The PDK used here is ASAP7 with modified .lib files: the timing, capacitance and power values were changed, while the .lef, .gds and wire RC files are unchanged. All results below are for the modified .lib, and differ from what the original PDK gives.

## config.mk

```make
export PLATFORM = asap7
export DESIGN_NAME = muldiv_sequencer
export DESIGN_NICKNAME = d
export VERILOG_FILES = /design/src/rtl/muldiv_sequencer.sv
export SDC_FILE = /design/constraint.sdc
export NUM_CORES = 1
export LEC_CHECK = 0
export ABC_AREA = 1
export BC_NLDM_LIB_FILES = /design/modified/asap7sc7p5t_AO_RVT_FF_nldm_211120.lib /design/modified/asap7sc7p5t_INVBUF_RVT_FF_nldm_220122.lib /design/modified/asap7sc7p5t_OA_RVT_FF_nldm_211120.lib /design/modified/asap7sc7p5t_SIMPLE_RVT_FF_nldm_211120.lib /design/modified/asap7sc7p5t_SEQ_RVT_FF_nldm_220123.lib
export BUFFER_PORTS_ARGS = -buffer_cell BUFx3_ASAP7_75t_R
export CAP_MARGIN = 20
export CORE_MARGIN = 1.2
export CORE_UTILIZATION = 60
export CORNER = BC
export CTS_CLUSTER_DIAMETER = 10
export CTS_CLUSTER_SIZE = 25
export DETAILED_ROUTE_END_ITERATION = 7
export PLACE_DENSITY_LB_ADDON = 0.2
export SLEW_MARGIN = 20
export SYNTH_ARGS = -nofsm -noshare
export SYNTH_HDL_FRONTEND = slang
export SYNTH_SLANG_ARGS = --single-unit
```

## constraint.sdc

```tcl
# times in ps, capacitances in fF
create_clock -name clk -period 340 [get_ports clk]
set_input_delay 68 -clock clk [delete_from_list [all_inputs] [get_ports clk]]
set_output_delay 68 -clock clk [all_outputs]
set_load 1 [all_outputs]
```

## src/rtl/muldiv_sequencer.sv

```systemverilog
// ============================================================================
// Module      : muldiv_sequencer
// Description : Iterative multiply / signed-divide engine with its sequencing
//               FSM (IDLE -> CALC -> DONE). One bit per cycle, WIDTH
//               iterations, one-cycle alu_valid completion pulse.
//               Optional macro MULDIV_EARLY_OUT_EN: trivial operations
//               (MUL by zero, DIV by zero) skip CALC and finish in one cycle.
// Revision    : 1.0 - initial release
// ============================================================================
`timescale 1ns/1ps
`default_nettype none

module muldiv_sequencer #(
    parameter int         WIDTH    = 32,
    parameter logic [4:0] FUNC_MUL = 5'b00010,
    parameter logic [4:0] FUNC_DIV = 5'b00011
) (
    input  logic             clk,
    input  logic             rst,
    input  logic             alu_start,
    input  logic [4:0]       alu_func,
    input  logic [WIDTH-1:0] op_a,
    input  logic [WIDTH-1:0] op_b,
    output logic             busy,
    output logic             alu_valid,
    output logic [WIDTH-1:0] result
);

    localparam int            c_CW   = $clog2(WIDTH);
    localparam logic [c_CW-1:0] c_LAST = c_CW'(WIDTH - 1);

    typedef enum logic [1:0] {
        S_IDLE = 2'd0,
        S_CALC = 2'd1,
        S_DONE = 2'd2
    } state_t;

    state_t r_state;
    state_t w_state_nxt;

    // Operation context captured at the accepting edge
    logic             r_is_div;
    logic             r_neg;      // quotient must be negated
    logic             r_dz;       // divisor was zero
    logic [c_CW-1:0]  r_cnt;
    // MUL: r_a = shifted multiplicand, r_b = shifted multiplier, r_acc = partial product
    // DIV: r_a = dividend shifting out / quotient shifting in, r_b = divisor, r_acc = remainder
    logic [WIDTH-1:0] r_a;
    logic [WIDTH-1:0] r_b;
    logic [WIDTH-1:0] r_acc;

    logic             w_is_mul;
    logic             w_is_div;
    logic             w_accept;
    logic             w_early;
    logic [WIDTH-1:0] w_abs_a;
    logic [WIDTH-1:0] w_abs_b;
    logic [WIDTH-1:0] w_prod_nxt;
    logic [WIDTH:0]   w_rem_sh;
    logic [WIDTH:0]   w_diff;
    logic [WIDTH-1:0] w_rem_nxt;
    logic [WIDTH-1:0] w_quo_nxt;
    logic [WIDTH-1:0] w_final;

    assign w_is_mul = (alu_func == FUNC_MUL);
    assign w_is_div = (alu_func == FUNC_DIV);
    // Start is honoured only when the state register itself is IDLE
    assign w_accept = (r_state == S_IDLE) && alu_start && (w_is_mul || w_is_div);

`ifdef MULDIV_EARLY_OUT_EN
    assign w_early = (w_is_mul && ((op_a == '0) || (op_b == '0))) ||
                     (w_is_div && (op_b == '0));
`else
    assign w_early = 1'b0;
`endif

    assign w_abs_a = op_a[WIDTH-1] ? (~op_a + 1'b1) : op_a;
    assign w_abs_b = op_b[WIDTH-1] ? (~op_b + 1'b1) : op_b;

    // Shift-add step: add the multiplicand when the current multiplier bit is set
    assign w_prod_nxt = r_acc + (r_b[0] ? r_a : '0);

    // Restoring-division step: trial subtract, keep result if non-negative
    assign w_rem_sh  = {r_acc, r_a[WIDTH-1]};
    assign w_diff    = w_rem_sh - {1'b0, r_b};
    assign w_rem_nxt = w_diff[WIDTH] ? w_rem_sh[WIDTH-1:0] : w_diff[WIDTH-1:0];
    assign w_quo_nxt = {r_a[WIDTH-2:0], ~w_diff[WIDTH]};

    // Divide-by-zero forces all ones irrespective of the dividend sign;
    // most-negative / -1 naturally wraps back to the most-negative value.
    assign w_final = !r_is_div ? w_prod_nxt :
                     r_dz      ? {WIDTH{1'b1}} :
                     r_neg     ? (~w_quo_nxt + 1'b1) : w_quo_nxt;

    // State register
    always_ff @(posedge clk) begin
        if (rst) begin
            r_state <= S_IDLE;
        end else begin
            r_state <= w_state_nxt;
        end
    end

    // Next-state and status outputs
    always_comb begin
        w_state_nxt = r_state;
        busy        = 1'b0;
        alu_valid   = 1'b0;
        case (r_state)
            S_IDLE: begin
                if (w_accept) begin
                    w_state_nxt = w_early ? S_DONE : S_CALC;
                end
            end
            S_CALC: begin
                busy = 1'b1;
                if (r_cnt == c_LAST) begin
                    w_state_nxt = S_DONE;
                end
            end
            S_DONE: begin
                busy        = 1'b1;
                alu_valid   = 1'b1;
                w_state_nxt = S_IDLE;
            end
            default: begin
                w_state_nxt = S_IDLE;
            end
        endcase
    end

    // Operand capture, per-cycle iteration and result write
    always_ff @(posedge clk) begin
        if (rst) begin
            r_is_div <= 1'b0;
            r_neg    <= 1'b0;
            r_dz     <= 1'b0;
            r_cnt    <= '0;
            r_a      <= '0;
            r_b      <= '0;
            r_acc    <= '0;
            result   <= '0;
        end else begin
            case (r_state)
                S_IDLE: begin
                    if (w_accept) begin
                        r_is_div <= w_is_div;
                        r_neg    <= op_a[WIDTH-1] ^ op_b[WIDTH-1];
                        r_dz     <= (op_b == '0);
                        r_cnt    <= '0;
                        r_acc    <= '0;
                        r_a      <= w_is_div ? w_abs_a : op_a;
                        r_b      <= w_is_div ? w_abs_b : op_b;
                        if (w_early) begin
                            result <= w_is_div ? {WIDTH{1'b1}} : '0;
                        end
                    end
                end
                S_CALC: begin
                    r_cnt <= r_cnt + 1'b1;
                    if (r_is_div) begin
                        r_acc <= w_rem_nxt;
                        r_a   <= w_quo_nxt;
                    end else begin
                        r_acc <= w_prod_nxt;
                        r_a   <= {r_a[WIDTH-2:0], 1'b0};
                        r_b   <= {1'b0, r_b[WIDTH-1:1]};
                    end
                    if (r_cnt == c_LAST) begin
                        result <= w_final;
                    end
                end
                default: begin
                end
            endcase
        end
    end

endmodule

`default_nettype wire

```

## asap7_excerpts/config.mk

```make
# Some lines of asap7/config.mk
# A value set with ?= is a default, which the design's own settings replace.
export DONT_USE_CELLS          = *x1p*_ASAP7* *xp*_ASAP7*
export DONT_USE_CELLS          += SDF* ICG*
export MIN_ROUTING_LAYER       ?= M2
export MIN_CLK_ROUTING_LAYER   ?= M4
export MAX_ROUTING_LAYER       ?= M7
```

## asap7_excerpts/tech.lef

```lef
# Some lines of asap7/lef/asap7_tech_1x_201209.lef
LAYER M2
  TYPE ROUTING ;
  DIRECTION HORIZONTAL ;
  WIDTH 0.018 ;
  PITCH 0.045 0.036 ;
END M2
LAYER M3
  TYPE ROUTING ;
  DIRECTION VERTICAL ;
  PITCH 0.036 ;
  WIDTH 0.018 ;
END M3
LAYER M4
  TYPE ROUTING ;
  DIRECTION HORIZONTAL ;
  PITCH 0.048 ;
  WIDTH 0.024 ;
END M4
LAYER M5
  TYPE ROUTING ;
  DIRECTION VERTICAL ;
  PITCH 0.048 ;
  WIDTH 0.024 ;
END M5
LAYER M6
  TYPE ROUTING ;
  DIRECTION HORIZONTAL ;
  PITCH 0.064 ;
  WIDTH 0.032 ;
END M6
LAYER M7
  TYPE ROUTING ;
  DIRECTION VERTICAL ;
  PITCH 0.064 ;
  WIDTH 0.032 ;
  TYPE ROUTING ;
  DIRECTION VERTICAL ;
END M7
# Some lines of asap7/lef/asap7sc7p5t_28_R_1x_220121a.lef
SITE asap7sc7p5t
  CLASS CORE ;
  SIZE 0.054 BY 0.270 ;
END asap7sc7p5t
```

## asap7_excerpts/setRC.tcl

```tcl
# Some lines of asap7/setRC.tcl
# kohm/um and fF/um, for estimates until the routed wires are extracted.
set_layer_rc -layer M2 -resistance 4.62311E-02 -capacitance 1.84542E-01
set_layer_rc -layer M3 -resistance 3.63251E-02 -capacitance 1.53955E-01
set_layer_rc -layer M4 -resistance 2.03083E-02 -capacitance 1.89434E-01
set_layer_rc -layer M5 -resistance 1.93005E-02 -capacitance 1.71593E-01
set_layer_rc -layer M6 -resistance 1.18619E-02 -capacitance 1.76146E-01
set_layer_rc -layer M7 -resistance 1.25311E-02 -capacitance 1.47030E-01
set_wire_rc -signal -resistance 3.23151E-02 -capacitance 1.73323E-01
set_wire_rc -clock -resistance 5.13971E-02 -capacitance 1.44549E-01
```

## asap7_excerpts/modified/cells.lib

```liberty
/* modified .lib (not the original values) */
/* Excerpt of the modified library that the flow read. Cells: for some kinds of gate, the type with
   the most total area after synthesis (run 1). It also covers part of the worst setup path after
   synthesis (run 1). Some of that path's arcs have their delay table, with only the index points
   near the path's slews and loads. Where several tables fit an arc's edges, the slowest sets its
   delay; tables that set no delay on this path are left out. Further tables are examples, with
   their first few index points only. Units and nominal conditions, the same in each file, are given
   once. Everything else is left out. */
/* /design/modified/asap7sc7p5t_AO_RVT_FF_nldm_211120.lib (modified) */
library (asap7sc7p5t_AO_RVT_FF_nldm_211120) {
  delay_model : table_lookup;
  capacitive_load_unit (1,ff);
  leakage_power_unit : "1pW";
  time_unit : "1ps";
  voltage_unit : "1V";
  input_threshold_pct_fall : 50;
  input_threshold_pct_rise : 50;
  nom_voltage : 0.77;
  output_threshold_pct_fall : 50;
  output_threshold_pct_rise : 50;
  slew_lower_threshold_pct_fall : 10;
  slew_lower_threshold_pct_rise : 10;
  slew_upper_threshold_pct_fall : 90;
  slew_upper_threshold_pct_rise : 90;
  lu_table_template (delay_template_7x7_x1) {
    variable_1 : input_net_transition;
    variable_2 : total_output_net_capacitance;
  }
  power_lut_template (power_template_7x7_x1) {
    variable_1 : input_transition_time;
    variable_2 : total_output_net_capacitance;
  }
  cell (AO21x1_ASAP7_75t_R) {
    area : 0.08748;
    leakage_power () {
      value : 102.519;
    }
    pin (Y) {
      direction : output;
      function : "(A1 * A2) + (B)";
      max_capacitance : 46.08;
      internal_power () {
        related_pin : "B";
        when : "(!A1 * !A2)";
        rise_power (power_template_7x7_x1) {
          index_1 ("5, 10");
          index_2 ("0.72, 1.44, 2.88");
          values ( \
            "0.14823, 0.155203, 0.161251", \
            "0.141113, 0.146851, 0.15311" \
          );
        }
      }
    }
    pin (A1) {
      direction : input;
      capacitance : 0.508407;
    }
    pin (A2) {
      direction : input;
      capacitance : 0.520022;
    }
    pin (B) {
      direction : input;
      capacitance : 0.52026;
    }
  }
  cell (AOI21x1_ASAP7_75t_R) {
    area : 0.11664;
    pin (Y) {
      direction : output;
      function : "(!A1 * !B) + (!A2 * !B)";
      max_capacitance : 23.04;
      timing () {
        related_pin : "A2";
        timing_sense : negative_unate;
        timing_type : combinational;
        cell_rise (delay_template_7x7_x1) {
          index_1 ("5, 10, 20");
          index_2 ("0.36, 0.72");
          values ( \
            "8.47237, 9.69722", \
            "9.9399, 11.2326", \
            "12.0255, 13.5482" \
          );
        }
      }
    }
    pin (A1) {
      direction : input;
      capacitance : 1.01663;
    }
    pin (A2) {
      direction : input;
      capacitance : 0.893611;
    }
    pin (B) {
      direction : input;
      capacitance : 1.01813;
    }
  }
}
/* /design/modified/asap7sc7p5t_INVBUF_RVT_FF_nldm_220122.lib (modified) */
library (asap7sc7p5t_INVBUF_RVT_FF_nldm_211120) {
  lu_table_template (delay_template_7x7_x1) {
    variable_1 : input_net_transition;
    variable_2 : total_output_net_capacitance;
  }
  cell (BUFx2_ASAP7_75t_R) {
    area : 0.0729;
    leakage_power () {
      value : 91.3275;
    }
    pin (Y) {
      direction : output;
      function : "A";
      max_capacitance : 92.16;
    }
    pin (A) {
      direction : input;
      capacitance : 0.605894;
    }
  }
  cell (BUFx3_ASAP7_75t_R) {
    area : 0.08748;
    pin (Y) {
      direction : output;
      function : "A";
      max_capacitance : 92.16;
      timing () {
        related_pin : "A";
        timing_sense : positive_unate;
        timing_type : combinational;
        cell_rise (delay_template_7x7_x1) {
          index_1 ("10, 20");
          index_2 ("5.76, 11.52");
          values ( \
            "17.841, 23.2012", \
            "20.5983, 25.9151" \
          );
        }
      }
    }
    pin (A) {
      direction : input;
      capacitance : 0.728189;
    }
  }
  cell (INVx1_ASAP7_75t_R) {
    area : 0.04374;
    leakage_power () {
      value : 74.6911;
    }
    pin (Y) {
      direction : output;
      function : "!A";
      max_capacitance : 46.08;
    }
    pin (A) {
      direction : input;
      capacitance : 0.683716;
    }
  }
  cell (INVx4_ASAP7_75t_R) {
    area : 0.08748;
    pin (Y) {
      direction : output;
      function : "!A";
      max_capacitance : 184.32;
      timing () {
        related_pin : "A";
        timing_sense : negative_unate;
        timing_type : combinational;
        cell_rise (delay_template_7x7_x1) {
          index_1 ("10, 20, 40");
          index_2 ("5.76, 11.52, 23.04");
          values ( \
            "9.87471, 14.344, 23.1085", \
            "12.9495, 18.212, 27.0552", \
            "17.1467, 24.2315, 34.9339" \
          );
        }
      }
    }
    pin (A) {
      direction : input;
      capacitance : 2.5933;
    }
  }
}
/* /design/modified/asap7sc7p5t_OA_RVT_FF_nldm_211120.lib (modified) */
library (asap7sc7p5t_OA_RVT_FF_nldm_211120) {
  lu_table_template (delay_template_7x7_x1) {
    variable_1 : input_net_transition;
    variable_2 : total_output_net_capacitance;
  }
  cell (OA21x2_ASAP7_75t_R) {
    area : 0.10206;
    leakage_power () {
      value : 163.382;
    }
    pin (Y) {
      direction : output;
      function : "(A1 * B) + (A2 * B)";
      max_capacitance : 92.16;
      timing () {
        related_pin : "A1";
        timing_sense : positive_unate;
        timing_type : combinational;
        cell_rise (delay_template_7x7_x1) {
          index_1 ("5, 10, 20");
          index_2 ("1.44, 2.88, 5.76");
          values ( \
            "19.2517, 22.3666, 27.7022", \
            "21.0506, 24.1662, 29.4976", \
            "24.4996, 27.5831, 32.9036" \
          );
        }
      }
    }
    pin (A1) {
      direction : input;
      capacitance : 0.655458;
    }
    pin (A2) {
      direction : input;
      capacitance : 0.687399;
    }
    pin (B) {
      direction : input;
      capacitance : 0.6745;
    }
  }
}
/* /design/modified/asap7sc7p5t_SIMPLE_RVT_FF_nldm_211120.lib (modified) */
library (asap7sc7p5t_SIMPLE_RVT_FF_nldm_250407) {
  lu_table_template (delay_template_7x7) {
    variable_1 : input_net_transition;
    variable_2 : total_output_net_capacitance;
  }
  power_lut_template (power_template_7x7) {
    variable_1 : input_transition_time;
    variable_2 : total_output_net_capacitance;
  }
  cell (AND2x2_ASAP7_75t_R) {
    area : 0.08748;
    cell_leakage_power : 176.382;
    leakage_power () {
      value : 176.382;
    }
    pin (Y) {
      direction : output;
      function : "(A * B)";
      max_capacitance : 92.16;
    }
    pin (A) {
      direction : input;
      capacitance : 0.593803;
    }
    pin (B) {
      direction : input;
      capacitance : 0.605862;
    }
  }
  cell (AND4x1_ASAP7_75t_R) {
    area : 0.10206;
    pin (Y) {
      direction : output;
      function : "(A * B * C * D)";
      max_capacitance : 46.08;
      timing () {
        related_pin : "A";
        timing_sense : positive_unate;
        timing_type : combinational;
        cell_rise (delay_template_7x7) {
          index_1 ("5, 10, 20");
          index_2 ("0.72, 1.44, 2.88, 5.76");
          values ( \
            "15.6081, 17.9741, 21.9457, 28.8311", \
            "16.5574, 18.9222, 22.8839, 29.7725", \
            "18.6821, 21.0363, 24.986, 31.8814" \
          );
        }
      }
    }
    pin (A) {
      direction : input;
      capacitance : 0.69047;
    }
    pin (B) {
      direction : input;
      capacitance : 0.644552;
    }
    pin (C) {
      direction : input;
      capacitance : 0.642717;
    }
    pin (D) {
      direction : input;
      capacitance : 0.661559;
    }
  }
  cell (FAx1_ASAP7_75t_R) {
    area : 0.20412;
    pin (CON) {
      direction : output;
      function : "(!A * !B) + (!A * !CI) + (!B * !CI)";
      max_capacitance : 46.08;
      timing () {
        related_pin : "CI";
        timing_sense : negative_unate;
        timing_type : combinational;
        when : "(A * !B)";
        cell_fall (delay_template_7x7) {
          index_1 ("10, 20, 40");
          index_2 ("1.44, 2.88");
          values ( \
            "14.7274, 20.406", \
            "17.5806, 23.2747", \
            "22.2521, 28.945" \
          );
        }
      }
    }
    pin (SN) {
      direction : output;
      function : "(A * B * !CI) + (A * !B * CI) + (!A * B * CI) + (!A * !B * !CI)";
      max_capacitance : 46.08;
    }
    pin (A) {
      direction : input;
      capacitance : 2.39064;
    }
    pin (B) {
      direction : input;
      capacitance : 2.62312;
    }
    pin (CI) {
      direction : input;
      capacitance : 1.93201;
    }
  }
  cell (MAJx2_ASAP7_75t_R) {
    area : 0.13122;
    cell_leakage_power : 270.061;
    leakage_power () {
      value : 270.061;
    }
    pin (Y) {
      direction : output;
      function : "(A * B) + (A * C) + (B * C)";
      max_capacitance : 92.16;
    }
    pin (A) {
      direction : input;
      capacitance : 0.772304;
    }
    pin (B) {
      direction : input;
      capacitance : 1.46332;
    }
    pin (C) {
      direction : input;
      capacitance : 1.26016;
    }
  }
  cell (NAND2x1_ASAP7_75t_R) {
    area : 0.08748;
    cell_leakage_power : 125.599;
    leakage_power () {
      value : 125.599;
    }
    pin (Y) {
      direction : output;
      function : "(!A) + (!B)";
      max_capacitance : 46.08;
      internal_power () {
        related_pin : "B";
        rise_power (power_template_7x7) {
          index_1 ("5, 10, 20");
          index_2 ("0.72, 1.44, 2.88");
          values ( \
            "0.347049, 0.379437, 0.409071", \
            "0.316529, 0.344629, 0.377313", \
            "0.30574, 0.32255, 0.345102" \
          );
        }
      }
    }
    pin (A) {
      direction : input;
      capacitance : 0.938713;
    }
    pin (B) {
      direction : input;
      capacitance : 0.940078;
    }
  }
  cell (NAND3x1_ASAP7_75t_R) {
    area : 0.16038;
    pin (Y) {
      direction : output;
      function : "(!A) + (!B) + (!C)";
      max_capacitance : 46.08;
      timing () {
        related_pin : "C";
        timing_sense : negative_unate;
        timing_type : combinational;
        cell_rise (delay_template_7x7) {
          index_1 ("20, 40");
          index_2 ("0.72, 1.44");
          values ( \
            "14.6118, 16.5437", \
            "19.6094, 22.0625" \
          );
        }
      }
    }
    pin (A) {
      direction : input;
      capacitance : 1.23599;
    }
    pin (B) {
      direction : input;
      capacitance : 1.20231;
    }
    pin (C) {
      direction : input;
      capacitance : 1.16007;
    }
  }
  cell (NOR2x1_ASAP7_75t_R) {
    area : 0.08748;
    cell_leakage_power : 58.7173;
    leakage_power () {
      value : 58.7173;
    }
    pin (Y) {
      direction : output;
      function : "(!A * !B)";
      max_capacitance : 46.08;
      timing () {
        related_pin : "A";
        timing_sense : negative_unate;
        timing_type : combinational;
        cell_rise (delay_template_7x7) {
          index_1 ("5, 10, 20");
          index_2 ("0.72, 1.44, 2.88");
          values ( \
            "7.89409, 10.0919, 14.3906", \
            "9.31204, 11.58, 15.9002", \
            "11.1388, 13.8429, 18.6433" \
          );
        }
      }
    }
    pin (A) {
      direction : input;
      capacitance : 1.26375;
    }
    pin (B) {
      direction : input;
      capacitance : 1.28086;
    }
  }
  cell (OR3x1_ASAP7_75t_R) {
    area : 0.08748;
    cell_leakage_power : 141.245;
    leakage_power () {
      value : 141.245;
    }
    pin (Y) {
      direction : output;
      function : "(A) + (B) + (C)";
      max_capacitance : 46.08;
      timing () {
        related_pin : "A";
        timing_sense : positive_unate;
        timing_type : combinational;
        cell_rise (delay_template_7x7) {
          index_1 ("5, 10");
          index_2 ("0.72, 1.44");
          values ( \
            "8.58756, 10.3768", \
            "9.79729, 11.5888" \
          );
        }
      }
    }
    pin (A) {
      direction : input;
      capacitance : 0.699454;
    }
    pin (B) {
      direction : input;
      capacitance : 0.65611;
    }
    pin (C) {
      direction : input;
      capacitance : 0.691507;
    }
  }
  cell (XOR2x2_ASAP7_75t_R) {
    area : 0.16038;
    cell_leakage_power : 282.319;
    leakage_power () {
      value : 282.319;
    }
    pin (Y) {
      direction : output;
      function : "(A * !B) + (!A * B)";
      max_capacitance : 92.16;
      timing () {
        related_pin : "A";
        timing_sense : non_unate;
        timing_type : combinational;
        cell_rise (delay_template_7x7) {
          index_1 ("5, 10, 20, 40");
          index_2 ("1.44, 2.88, 5.76");
          values ( \
            "19.9503, 22.183, 25.9839", \
            "21.2175, 23.4539, 27.254", \
            "23.4215, 25.6597, 29.4622", \
            "26.6803, 28.9008, 32.6936" \
          );
        }
      }
    }
    pin (A) {
      direction : input;
      capacitance : 1.19499;
    }
    pin (B) {
      direction : input;
      capacitance : 1.29809;
    }
  }
}
/* /design/modified/asap7sc7p5t_SEQ_RVT_FF_nldm_220123.lib (modified) */
library (asap7sc7p5t_SEQ_RVT_FF_nldm_220123) {
  lu_table_template (delay_template_7x7) {
    variable_1 : input_net_transition;
    variable_2 : total_output_net_capacitance;
  }
  power_lut_template (passive_power_template_7x1) {
    variable_1 : input_transition_time;
  }
  cell (DFFHQNx1_ASAP7_75t_R) {
    area : 0.2916;
    leakage_power () {
      value : 221.526;
    }
    pin (QN) {
      direction : output;
      function : "IQN";
      max_capacitance : 46.08;
      timing () {
        related_pin : "CLK";
        timing_sense : non_unate;
        timing_type : rising_edge;
        cell_fall (delay_template_7x7) {
          index_1 ("5, 10");
          index_2 ("1.44, 2.88, 5.76");
          values ( \
            "26.4839, 30.7585, 37.3149", \
            "27.6147, 31.8903, 38.446" \
          );
        }
      }
    }
    pin (CLK) {
      direction : input;
      capacitance : 0.480249;
      internal_power () {
        when : "(!D * !QN)";
        fall_power (passive_power_template_7x1) {
          index_1 ("5, 10");
          values ( \
            "1.36498, 1.35397" \
          );
        }
      }
    }
    pin (D) {
      direction : input;
      capacitance : 0.571642;
    }
    ff (IQN,IQNN) {
      clocked_on : "CLK";
      next_state : "!D";
    }
  }
}
```

Results with the modified .lib:
## Yosys cells after proc, flatten, opt, wreduce, memory -nomap -nowiden

Index checks and enable logic that the tools add are counted.

- Input bits: 72
- Register bits after elaboration: 138
- Output and inout port bits: 34

- Equality and inequality tests: 8
- $add $sub $neg: 6
- Reductions and logical operators: 12
- Multiplexer cells: 25
- Bitwise logic cells: 5

Operators by type and width:

| kind | number |
|---|---|
| $mux W32 | 14 |
| $pmux W32 S2 | 3 |
| $add A32 B1 Y32 const B | 3 |
| $not A32 Y32 | 3 |
| $sub A33 B32 Y33 | 1 |
| $add A32 B32 Y32 | 1 |
| $logic_not A32 Y1 | 1 |
| $eq A5 B2 Y1 const B | 2 |
| $pmux W5 S2 | 1 |
| $reduce_and A2 Y1 | 4 |
| $ne A2 B2 Y1 const B | 3 |
| $add A5 B1 Y5 const B | 1 |
| $eq A5 B5 Y1 const B | 1 |
| $mux W5 | 1 |
| $mux W2 | 2 |
| $pmux W2 S2 | 1 |
| $mux W1 | 3 |
| $reduce_and A3 Y1 | 1 |
| $eq A2 B1 Y1 const B | 1 |
| $eq A2 B2 Y1 const B | 1 |
| $logic_and A1 B1 Y1 | 2 |
| $logic_not A2 Y1 | 1 |
| $reduce_bool A2 Y1 | 1 |
| $reduce_or A2 Y1 | 1 |
| other kinds (3) | 3 |

## Longest topological paths before layout

Gate-level depths: netlist (run 1).

- Depth after elaboration: 7
- Depth in mapped cells: 24
- Gate-level depth less buffers: 23

## Least setup slack after synthesis (run 1)

Ideal clock, no wire load.

- Path type: reg2reg
- Start: register r_b[0]
- End: register result[30]
- Library setup time: 10.7 ps
- Arrival: 316.4 ps
- Path buffers: 2
- Stages on the path, launching flop included: 23
- Path slack: 12.9 ps
- Clock period less this slack: 327.1 ps
- Cell sequence: DFFHQNx1 > INVx4 > BUFx6f > NAND2x1 > INVx1 > FAx1 > NAND3x1 > NAND2x1 > NAND2x1 > NAND2x2 > NAND2x2 > NAND2x2 > NAND2x2 > NAND2x2 > NAND2x2 > BUFx3 > AND4x1 > NAND3x1 > XOR2x2 > NAND2x1 > NAND3x1 > NAND2x1 > AOI21x1

- Cells in the longest elaborated chain, start to end: 7
- Elaborated cells between the ends (all ways): 9

Ends and longest elaborated chain:

| element | RTL line | text |
|---|---|---|
| start: declaration | 49 | `logic [WIDTH-1:0] r_b;` |
| start signal: assignment | 153 | `r_b <= w_is_div ? w_abs_b : op_b;` |
| start signal: assignment | 167 | `r_b <= {1'b0, r_b[WIDTH-1:1]};` |
| $sub A33 B32 Y33 | 85 | `assign w_diff = w_rem_sh - {1'b0, r_b};` |
| $not A1 Y1 | 87 | `assign w_quo_nxt = {r_a[WIDTH-2:0], ~w_diff[WIDTH]};` |
| $not A32 Y32 | 93 | `r_neg ? (~w_quo_nxt + 1'b1) : w_quo_nxt;` |
| $add A32 B1 Y32 | 93 |  |
| $mux W32 | 93 |  |
| $mux W32 | 92 | `r_dz ? {WIDTH{1'b1}} :` |
| $mux W32 * | 91 | `assign w_final = !r_is_div ? w_prod_nxt :` |
| end signal: assignment | 155 | `result <= w_is_div ? {WIDTH{1'b1}} : '0;` |
| end signal: assignment | 170 | `result <= w_final;` |
| end: declaration | 26 | `output logic [WIDTH-1:0] result` |

Every way passes the cells marked *; elsewhere a longest branch is shown, timed or not.
A chain may end at the register's enable or synchronous reset.

## Worst setup path in the final report (run 1)

- Start: register r_b[0]
- End: register r_acc[6]

- Cells in the longest elaborated chain, start to end: 4
- Elaborated cells between the ends (all ways): 6

Ends and longest elaborated chain:

| element | RTL line | text |
|---|---|---|
| $sub A33 B32 Y33 / $mux W32 (equally long branches) | 85, 81 |  |
| $mux W32 / $add A32 B32 Y32 (equally long branches) | 86, 81 |  |
| $mux W32 * | 161 | `if (r_is_div) begin` |
| $pmux W32 S2 * | 144 | `case (r_state)` |
| end signal: assignment | 162 | `r_acc <= w_rem_nxt;` |
| end signal: assignment | 165 | `r_acc <= w_prod_nxt;` |
| end: declaration | 50 | `logic [WIDTH-1:0] r_acc;` |

Marked as above.

## Use of the excerpt's cells after synthesis (run 1)

Cells by type:

| cell type | number | total area (um^2) |
|---|---|---|
| DFFHQNx1 | 138 | 40.241 |
| NAND2x1 | 339 | 29.656 |
| AO21x1 | 246 | 21.520 |
| AOI21x1 | 133 | 15.513 |
| AND2x2 | 142 | 12.422 |
| INVx1 | 266 | 11.635 |
| OA21x2 | 105 | 10.716 |
| XOR2x2 | 62 | 9.944 |
| NAND3x1 | 53 | 8.500 |
| NOR2x1 | 80 | 6.998 |
| BUFx2 | 76 | 5.540 |
| AND4x1 | 22 | 2.245 |
| OR3x1 | 22 | 1.925 |
| MAJx2 | 11 | 1.443 |
| BUFx3 | 6 | 0.525 |
| FAx1 | 2 | 0.408 |
| INVx4 | 2 | 0.175 |
| other types (28) | 348 | 40.970 |
| total | 2,053 | 220.377 |

## Slew, load and delay along the worst setup path after synthesis (run 1)

Ideal clock, no wire load.

- Path type: reg2reg
- Clock arrival at the launching flip-flop: 0.0 ps

Arcs:

| cell type | timing arc | edges | input transition (ps) | fanout | load (fF) | arc delay (ps) |
|---|---|---|---|---|---|---|
| DFFHQNx1 | CLK->QN | rise->fall | 0.0 | 5 | 5.42 | 35.4 |
| INVx4 | A->Y | fall->rise | 27.1 | 7 | 6.75 | 15.5 |
| BUFx6f | A->Y | rise->rise | 19.1 | 10 | 6.02 | 17.1 |
| NAND2x1 | B->Y | rise->fall | 9.8 | 2 | 1.46 | 7.4 |
| INVx1 | A->Y | fall->rise | 10.5 | 1 | 1.93 | 11.7 |
| FAx1 | CI->CON | rise->fall | 16.1 | 2 | 2.42 | 20.3 |
| NAND3x1 | C->Y | fall->rise | 33.3 | 1 | 0.94 | 18.6 |
| NAND2x1 | A->Y | rise->fall | 19.3 | 3 | 2.98 | 12.0 |
| NAND2x1 | B->Y | fall->rise | 16.1 | 1 | 1.83 | 11.8 |
| NAND2x2 | A->Y | rise->fall | 15.6 | 3 | 3.63 | 9.0 |
| NAND2x2 | B->Y | fall->rise | 13.8 | 1 | 1.93 | 8.8 |
| NAND2x2 | B->Y | rise->fall | 10.2 | 4 | 4.04 | 8.7 |
| NAND2x2 | B->Y | fall->rise | 12.9 | 3 | 4.39 | 12.0 |
| NAND2x2 | B->Y | rise->fall | 16.8 | 2 | 3.87 | 9.9 |
| NAND2x2 | B->Y | fall->rise | 14.5 | 4 | 3.88 | 11.8 |
| BUFx3 | A->Y | rise->rise | 18.8 | 10 | 6.86 | 21.3 |
| AND4x1 | A->Y | rise->rise | 17.2 | 3 | 2.58 | 23.6 |
| NAND3x1 | A->Y | rise->fall | 17.6 | 1 | 1.19 | 8.2 |
| XOR2x2 | A->Y | fall->rise | 11.8 | 1 | 0.94 | 20.8 |
| NAND2x1 | B->Y | rise->fall | 6.8 | 1 | 1.24 | 6.1 |
| NAND3x1 | A->Y | fall->rise | 10.9 | 1 | 0.94 | 8.8 |
| NAND2x1 | B->Y | rise->fall | 16.6 | 1 | 0.89 | 7.0 |
| AOI21x1 | A2->Y | fall->rise | 9.6 | 1 | 0.57 | 10.6 |

- Arrival: 316.4 ps
- Required time: 329.3 ps
- Path slack: 12.9 ps

Results with the modified .lib:
==> flow_summary.yaml, run 1 <==
clock_network:
  cts-buffers-inserted: 17
  cts_hold_buffers: 0
  clk_latency_ps: 66
  numClockSinks: 138
  clk_pin_slew_worst_paths_ps: 13
  htree_levels: 4
  cts-root-buf: "BUFx4"
  clock_path_buffers: 2
  cts_tree: "built"
global_routing:
  grt.total_usage_pct: 13.8
  grt_overflow: 0
  grt_pass1_vias: 16400
  grt_first_pass_wirelength_um: 8220
  grt_max_degree: 74
routing:
  drt_iter0_markers: 279
  route.m3.wl_um: 2770
  post_drt_via_cell_ratio: 7.71
  wl_per_cell_um: 2.34
  route.top_layer_used: "M6"
  antenna_left: 0
  route.vias.total: 17600
  first_pass_iters: 4
  route.m4.wl_um: 573
  drt_wl_total_um: 5330
  drc: 0
  wl_m2_um: 1850
yosys:
  synth_warnings: 1
  ys_seq_area_share_pct: 18.3
  synth-main-ff-cell: "DFFHQNx1"
  synth_cell_types: 45
  netlist_area_um2: 220
  synthArstFlopShare_pct: 0
  postSynthCellCount: 2053
  postSynthAreaPerCell_um2: 0.107
  ys_seq_elements: 138
  syn-num-nets: 2127
final_layout:
  drive_above_1_share_pct: 29.4
  multi_input_area_um2: 160
  antenna_cells: 0
  fillers: 2144
  fin_cells: 2280
  fin_util_pct: 65.3
  nNetsFinal: 2201
  area_delta_synth_final_pct: 7.12
  ff_latch_area_um2: 40.3
worst_setup_path:
  worstPathArrival_ps: 393
  endpoint_kind: "register"
  cp.required_ps: 401
  crit_fanout: 20
  critPathLaunchType: "register"
  criticalPathCategory: "register to register"
sta:
  skew_ps: 5.41
  min_period_ps: 332
  setup_viol: 0
  slew_headroom_pct: 37.5
  maxSlewViolCount: 0
  rsz0062_at_grt: "no"
  hold_viol_final: 0
  worst_pin_slew_ps: 200
  period_share_pct: 97.7
  max_freq_ghz: 3.01
  fin_tns_setup_ps: 0
die:
  std_cell_rows: 70
  die_h_um: 21.6
  core_um2: 361
  io_pins: 106
  initial_utilization_pct: 61.0
  fp.dieArea_um2: 465
  die_w_um: 21.6
power:
  powerDensity_mw_per_mm2: 11300
  p_leak_nw: 281
  peakVddDrop_uv: 5110
outcome:
  status: "complete, no violations"
place:
  port_buffers: 105
  gp_congestion: 0.640
  dp_hpwl_um: 4260
  place_inst: 2246
job:
  drv_cap: 0
hold_path:
  hp-class: "input port to register"
-- metrics by stage --
stage / setup slack (ps) / total power [mW] / cell area, um^2 / hold WS, ps
final: 7.72 / 2.67 / 236 / 26.7
after floorplan: 12.9 / 1.70 / 220 / 32.9
after global routing: 0.0259 / 2.71 / 236 / 23.5
after global placement: 13.7 / 1.77 / 230 / 34.6
after detailed placement: 6.79 / 1.78 / 230 / 35.2
after CTS: 4.68 / 2.66 / 236 / 24.0
-- synthesized netlist by cell type, types with 62 or more instances --
cell | number | area share, %
NOR2x1 | 80 | 3.2
AND2x2 | 142 | 5.6
AND3x1 | 85 | 3.4
XOR2x2 | 62 | 4.5
AO21x1 | 246 | 9.8
NAND2x1 | 339 | 13
BUFx2 | 76 | 2.5
DFFHQNx1 | 138 | 18
OA21x2 | 105 | 4.9
OAI21x1 | 70 | 3.7
INVx1 | 266 | 5.3
AOI21x1 | 133 | 7.0
-- state kept, by name, summed over array words and instances (netlist names) --
register and cells:
r_a 32, r_acc 32, r_b 32, r_cnt 5, r_dz 1, r_is_div 1, r_neg 1, r_state 2
result 32
-- cell families after synthesis --
logic type / share of synthesized area, %
and+or+nand+nor: 35.2
xor gates and xnor gates: 7.73
adders and majority gates: 0.840
DFF: 18.3
buffers and inverters: 9.04
AOI/OAI and AO/OA: 29.0
-- worst max-delay path, stage by stage (launching register included) --
cell,delay [ps]
DFFHQNx2,36
INVx4,8
NAND2x1,10
INVx1,14
FAx1,24
NAND3x1,10
NAND2x1,16
NAND2x1,11
NAND2x2,13
NAND2x2,7
NAND2x2,11
NAND2x2,11
NAND2x2,12
NAND2x2,8
NAND2x2,19
INVx3,11
BUFx4f,22
AO21x1,28
AO21x1,19
AO22x2,24
-- path summary, 6_finish.rpt --
| path | start | end | slack, ps | cells past startpoint |
|---|---|---|---|---|
| hold reg to reg | r_acc[16] | r_acc[16] | 35 | 1 |
| hold / removal | op_a[21] | r_a[21] | 27 | 3 |
| setup reg to reg | r_b[0] | r_acc[6] | 8 | 19 |
| setup / recovery | r_b[0] | r_acc[6] | 8 | 19 |
-- layer usage --
layer  up-vias  track usage (%)
M7           -                0
M2        9440             30.5
M3        1102             30.2
M6           0                0
M4         156             3.07
M5           8             2.52
M1        6879                -
-- where the power goes --
| part | internal [mW] | switching, mW |
|---|---|---|
| clock | 0.620 | 0.297 |
| combinational | 0.300 | 0.282 |
| sequential | 1.16 | 0.0101 |
| total | 2.08 | 0.589 |
-- layout make-up --
cell class	instances	share of cell area (%)
multi-input cells	1540	67.9
flip-flops and latches	138	17.1
clock buffers	20	1.90
clock inverters	12	0.482
well taps	140	1.73
repair buffers	144	5.50
inverters	286	5.47
-- timing repair --
action                                  in CTS  in global routing
endpoints found under the setup margin       0                 21
setup buffers                                0                  2
resized for setup                            0                  5
-- cells in the final DEF, fill, tap and decap left out, types with 3 or more instances in the layout --
| cell type | count |
|---|---|
| OAI21x1 | 70 |
| AOI22x1 | 3 |
| BUFx10 | 16 |
| AO22x1 | 5 |
| OR4x1 | 3 |
| AND2x2 | 142 |
| AOI221x1 | 4 |
| OA211x2 | 5 |
| NAND2x2 | 29 |
| NOR2x1 | 80 |
| AND3x1 | 85 |
| AND5x1 | 8 |
| OA21x2 | 105 |
| NAND2x1 | 339 |
| AOI21x1 | 133 |
| OR3x1 | 22 |
| AO21x1 | 246 |
| INVx4 | 7 |
| INVx2 | 17 |
| NAND3x1 | 53 |
| INVx6 | 3 |
| MAJx2 | 11 |
| XNOR2x1 | 3 |
| BUFx6f | 6 |
| OR2x2 | 17 |
| BUFx3 | 137 |
| XNOR2x2 | 41 |
| XOR2x2 | 62 |
| DFFHQNx1 | 137 |
| AND2x4 | 5 |
| AO32x1 | 22 |
| INVx1 | 265 |
| AO22x2 | 9 |
| OAI22x1 | 6 |
| AND4x1 | 21 |
| INVx3 | 4 |
No activity file was read; power rests on OpenSTA's default activity.
==> run 2, diff against run 1 <==
Settings changed: CORE_MARGIN 1.2 to unset.
Results with the modified .lib:
==> run 2 against run 1 <==
Net effect:
- sequential share of layout area barely moved
- clock-buffer cell count grew 2
- maximum frequency up 0.56%
- routed wire length decreased by 0.30%
- total power increased by 0.48%
- critical path type unchanged
==> flow_summary.yaml, run 2 (synthesis gave the netlist of run 1 again) <==
outcome:
  status: "complete, no violations"
sta:
  worst_pin_slew_ps: 146
  fin_tns_setup_ps: 0
  min_period_ps: 330
  skew_ps: 6.08
  slew_headroom_pct: 54.3
  setup_viol: 0
  maxSlewViolCount: 0
  hold_viol_final: 0
  max_freq_ghz: 3.03
  period_share_pct: 97.2
worst_setup_path:
  reg2reg_from: "r_b[0]"
  crit_fanout: 13
  r2r_slack_ps: 10
  critPathLaunchType: "register"
  endpoint_kind: "register"
  worstPathArrival_ps: 386
  cp_slowest_cell: "DFFHQNx2"
  cpPeakStageDelay_ps: 36
  cp.required_ps: 396
  cp_cell_sequence: "INVx4 -> NAND2x1 -> INVx1 -> FAx1 -> NAND3x1 -> NAND2x1 -> NAND2x1 -> NAND2x2 -> NAND2x2 -> NAND2x2 -> NAND2x2 -> NAND2x2 -> NAND2x2 -> AND4x2 -> NAND2x1 -> NAND2x1 -> NAND2x1 -> OAI21x1 -> OAI21x1 -> AOI21x1"
  r2r_cells: 20
  criticalPathCategory: "register to register"
  r2r_end: "result[23]"
clock_network:
  cts_hold_buffers: 0
  cts_tree: "built"
  cts-root-buf: "BUFx4"
  clk_latency_ps: 68
  clock_path_buffers: 2
  cts-buffers-inserted: 17
  numClockSinks: 138
  htree_levels: 4
  clk_pin_slew_worst_paths_ps: 12
final_layout:
  fin_area_um2: 237
  final_common_cell: "NAND2x1"
  antenna_cells: 0
  fin_util_pct: 65.5
  area_delta_synth_final_pct: 7.41
  fillers: 2123
  final_cell_mix: "NAND2x1 (339), INVx1 (265), AO21x1 (246)"
  drive_above_1_share_pct: 29.6
  fin_cells: 2285
  nNetsFinal: 2206
power:
  p_int_mw: 2.11
  pwr-share-clk_pct: 34.6
  p_total_mw: 2.69
  p_comb_share_pct: 21.7
  switching_share_pct: 21.4
  p_seq_share_pct: 43.7
  switchingPower_mw: 0.575
  p_leak_nw: 281
  powerDensity_mw_per_mm2: 11300
  peakVddDrop_uv: 5420
global_routing:
  grt.total_usage_pct: 14.1
  grt_pass1_vias: 16400
  grt_first_pass_wirelength_um: 8220
  grt_overflow: 0
  grt_max_degree: 74
routing:
  first_pass_iters: 4
  route.vias.total: 17800
  wl_per_cell_um: 2.33
  post_drt_via_cell_ratio: 7.77
  drt_wl_total_um: 5320
  antenna_left: 0
  drc: 0
  drt_iter0_markers: 338
place:
  gp_congestion: 0.631
  dp_hpwl_um: 4210
  port_buffers: 105
  placed_area_um2: 230
  place_inst: 2244
die:
  initial_utilization_pct: 61.0
  fp.dieArea_um2: 448
  io_pins: 106
  die_w_um: 21.2
  std_cell_rows: 70
  die_h_um: 21.2
  core_um2: 361
hold_path:
  worst_hold_path.num_cells: 3
  hp-class: "input port to register"
  worstHoldStart: "op_a[21]"
  whs_endpoint: "r_a[21]"
job:
  drv_cap: 0
-- run 2: cell count changes in the layout (fill, tap and decap cells not counted) --
| cell | before | now |
|---|---|---|
| BUFx3 | 137 | 140 |
| INVx6 | 3 | 0 |
| BUFx10 | 16 | 17 |
| BUFx12 | 1 | 2 |
| BUFx2 | 0 | 1 |
| BUFx6f | 6 | 7 |
| INVx3 | 4 | 5 |
-- run 2: critical path: cells and delay by family, from the launching register on --
| kind | cells | cell delay, ps |
|---|---|---|
| simple gates | 14 | 193 |
| compound gates | 3 | 39 |
| flops | 1 | 36 |
| buf+inv | 2 | 22 |
| fa+ha+maj | 1 | 21 |
-- run 2: worst max path at each step --
stage,end,from
2_1_floorplan,result[30],r_b[0]
3_3_place_gp,r_acc[25],r_b[0]
3_5_place_dp,r_acc[25],r_b[0]
4_1_cts,r_acc[25],r_b[0]
5_1_grt,r_acc[30],r_b[0]
6_report,result[23],r_b[0]
-- run 2: power by group through the flow --
stage          sequential [mW]  clock [mW]  combinational (mW)
2_1_floorplan             1.21           0               0.490
3_3_place_gp              1.21           0               0.561
3_5_place_dp              1.21           0               0.566
4_1_cts                   1.18       0.927               0.567
5_1_grt                   1.17       0.948               0.600
6_report                  1.17       0.928               0.583
-- run 2: per-stage QoR --
step,hold WS [ps],setup WS [ps]
after CTS,25.0,2.09
after global routing,21.7,-0.523
after detailed placement,35.5,5.55
after floorplan,32.9,12.9
after global placement,35.3,9.92
final,25.4,9.58
-- run 2: what timing repair did --
item,4_1_cts,5_1_grt
setup endpoints to repair,0,16
gates resized for setup,0,6
setup buffers,0,9
-- run 2: per-layer routing --
metal / part of all wire, % / wire [um] / GRT usage (%)
M2: 35 / 1840 / 30.9
M3: 52 / 2780 / 31.2
M4: 11 / 566 / 3.18
M5: 2.6 / 137 / 2.83
M6: 0 / 0 / 0
M7: 0 / 0 / 0
-- run 2: layout make-up --
cell class / instances / area, um^2 / share of cell area, %
clock buffer: 22 / 4.78 / 2.02
clock inverter: 10 / 0.860 / 0.363
inverter: 286 / 12.9 / 5.45
multi-input combinational: 1540 / 160 / 67.7
sequential: 138 / 40.3 / 17.0
tap: 140 / 4.08 / 1.72
timing repair buffer: 149 / 13.6 / 5.74
==> run 3, diff against run 2 <==
Settings changed: CORE_ASPECT_RATIO set to 1.5, SKIP_LAST_GASP set to 1.
Results with the modified .lib:
==> run 3 against run 2 <==
Net effect:
- sequential power about the same
- worst hold slack gained 3.2 ps
- non-clock buffer count did not move
- sequential share of layout area shrank 0.23 points
- worst setup slack worse by 0.58 ps
- critical path type unchanged
- largest power group is now clock
==> flow_summary.yaml, run 3 (synthesis gave the netlist of run 1 again) <==
outcome:
  status: "complete, no violations"
worst_setup_path:
  crit_fanout: 6
  cp.required_ps: 391
  cp_common_cell: "NAND2x1"
  crit_family: "simple AND/OR/NAND/NOR gates"
  worstPathArrival_ps: 382
  cp_slowest_cell: "AND4x1"
  criticalPathCategory: "register to register"
  cp_cell_sequence: "INVx4 -> NAND2x1 -> INVx2 -> FAx1 -> NAND3x1 -> NAND2x1 -> NAND2x1 -> NAND2x2 -> NAND2x2 -> NAND2x2 -> NAND2x2 -> NAND3x1 -> AND4x1 -> NAND2x1 -> NAND2x1 -> NAND2x1 -> OAI21x1 -> OAI21x1 -> AOI21x1"
  cpPeakStageDelay_ps: 39
  critPathLaunchType: "register"
  critPathBufInv: 2
  endpoint_kind: "register"
routing:
  route.m3.wl_um: 3150
  antenna_left: 0
  wl_per_cell_um: 2.37
  post_drt_via_cell_ratio: 7.53
  wl_m2_um: 1650
  drt_wl_total_um: 5480
  route.m4.wl_um: 492
  route.vias.total: 17500
  drt_iter0_markers: 355
  first_pass_iters: 4
  drc: 0
global_routing:
  grt_max_degree: 74
  grt_overflow: 0
  grt_first_pass_wirelength_um: 8330
  grt.total_usage_pct: 14.8
  grt_pass1_vias: 16200
die:
  core_um2: 362
  std_cell_rows: 86
  io_pins: 106
  die_w_um: 17.6
  die_h_um: 25.5
  initial_utilization_pct: 60.8
  fp.dieArea_um2: 450
power:
  p_int_mw: 2.45
  switching_share_pct: 19.3
  p_comb_share_pct: 19.2
  powerDensity_mw_per_mm2: 12600
  peakVddDrop_uv: 5930
  p_seq_share_pct: 38.9
  pwr-share-clk_pct: 41.9
  p_total_mw: 3.03
  p_leak_nw: 284
  switchingPower_mw: 0.586
place:
  gp_congestion: 0.646
  port_buffers: 105
  dp_hpwl_um: 4480
  pre_cts_ws_ps: 0.206
  placed_area_um2: 231
final_layout:
  fillers: 2051
  drive_above_1_share_pct: 29.6
  nNetsFinal: 2206
  final_cell_mix: "NAND2x1 (339), INVx1 (264), AO21x1 (246)"
  fin_area_um2: 240
  antenna_cells: 0
  final_common_cell: "NAND2x1"
  area_delta_synth_final_pct: 8.84
clock_network:
  cts-buffers-inserted: 17
  clk_pin_slew_worst_paths_ps: 11
  cts_tree: "built"
  clock_path_buffers: 2
  htree_levels: 4
  cts-root-buf: "BUFx8"
  cts_hold_buffers: 0
  clk_latency_ps: 65
  numClockSinks: 138
sta:
  skew_ps: 8.02
  min_period_ps: 331
  setup_viol: 0
  period_share_pct: 97.4
  maxSlewViolCount: 0
  max_freq_ghz: 3.02
  hold_viol_final: 0
  final.setup.worst_slack_ps: 9.00
  worst_pin_slew_ps: 167
  slew_headroom_pct: 47.8
  rsz0062_at_grt: "no"
  fin_tns_setup_ps: 0
job:
  drv_cap: 0
hold_path:
  hp-class: "input port to register"
==> run 3: what timing repair did <==
action | 4_1_cts | 5_1_grt
setup endpoints to repair | 1 | 25
pin swaps | 0 | 6
setup buffers | 0 | 5
resized for setup | 1 | 5
==> run 3: layout make-up <==
cell class              count  area (um^2)  share of cell area, %
multi-input cells        1540          160                   66.8
inverters                 286         12.9                   5.39
repair buffers            149         13.5                   5.63
well taps                 172         5.02                   2.09
clock buffers              26         7.42                   3.09
clock inverters             6        0.481                  0.201
flip-flops and latches    138         40.2                   16.8
==> run 3: worst paths after layout <==
check | startpoint | end | slack, ps | depth (start not counted)
min reg2reg | r_acc[16] | r_acc[16] | 36 | 1
min | op_b[30] | r_dz | 29 | 3
max reg2reg | r_b[0] | result[23] | 9 | 19
max | r_b[0] | result[23] | 9 | 19
==> run 3: per-layer routing <==
metal  vias to the layer above  global-route usage [%]  share of wire [%]
M1                        6891                       -                  -
M7                           -                       0                  0
M5                           2                    4.05                3.4
M4                         129                    3.34                9.0
M6                           0                       0              0.036
M2                        9441                    28.1                 30
M3                         990                    35.2                 57
==> run 3: metrics by stage <==
step | utilization, % | hold WS, ps | cells
finish | 66.2 | 28.6 | 2317
global route | 66.2 | 27.3 | 2317
CTS | 66.0 | 23.0 | 2312
detailed placement | 63.8 | 35.5 | 2280
global placement | 63.8 | 35.3 | 2280
floorplan | - | 32.9 | 2053
==> run 3: power by group through the flow <==
stage / Sequential, mW / Combinational, mW / Clock (mW)
6_report: 1.18 / 0.583 / 1.27
5_1_grt: 1.18 / 0.600 / 1.30
4_1_cts: 1.18 / 0.569 / 1.27
3_5_place_dp: 1.21 / 0.568 / 0
3_3_place_gp: 1.21 / 0.565 / 0
2_1_floorplan: 1.21 / 0.490 / 0
==> run 3: tightest hold or removal path, delay by kind of cell <==
family / cells / cell delay, ps
buf+inv: 1 / 11
simple gates: 2 / 22
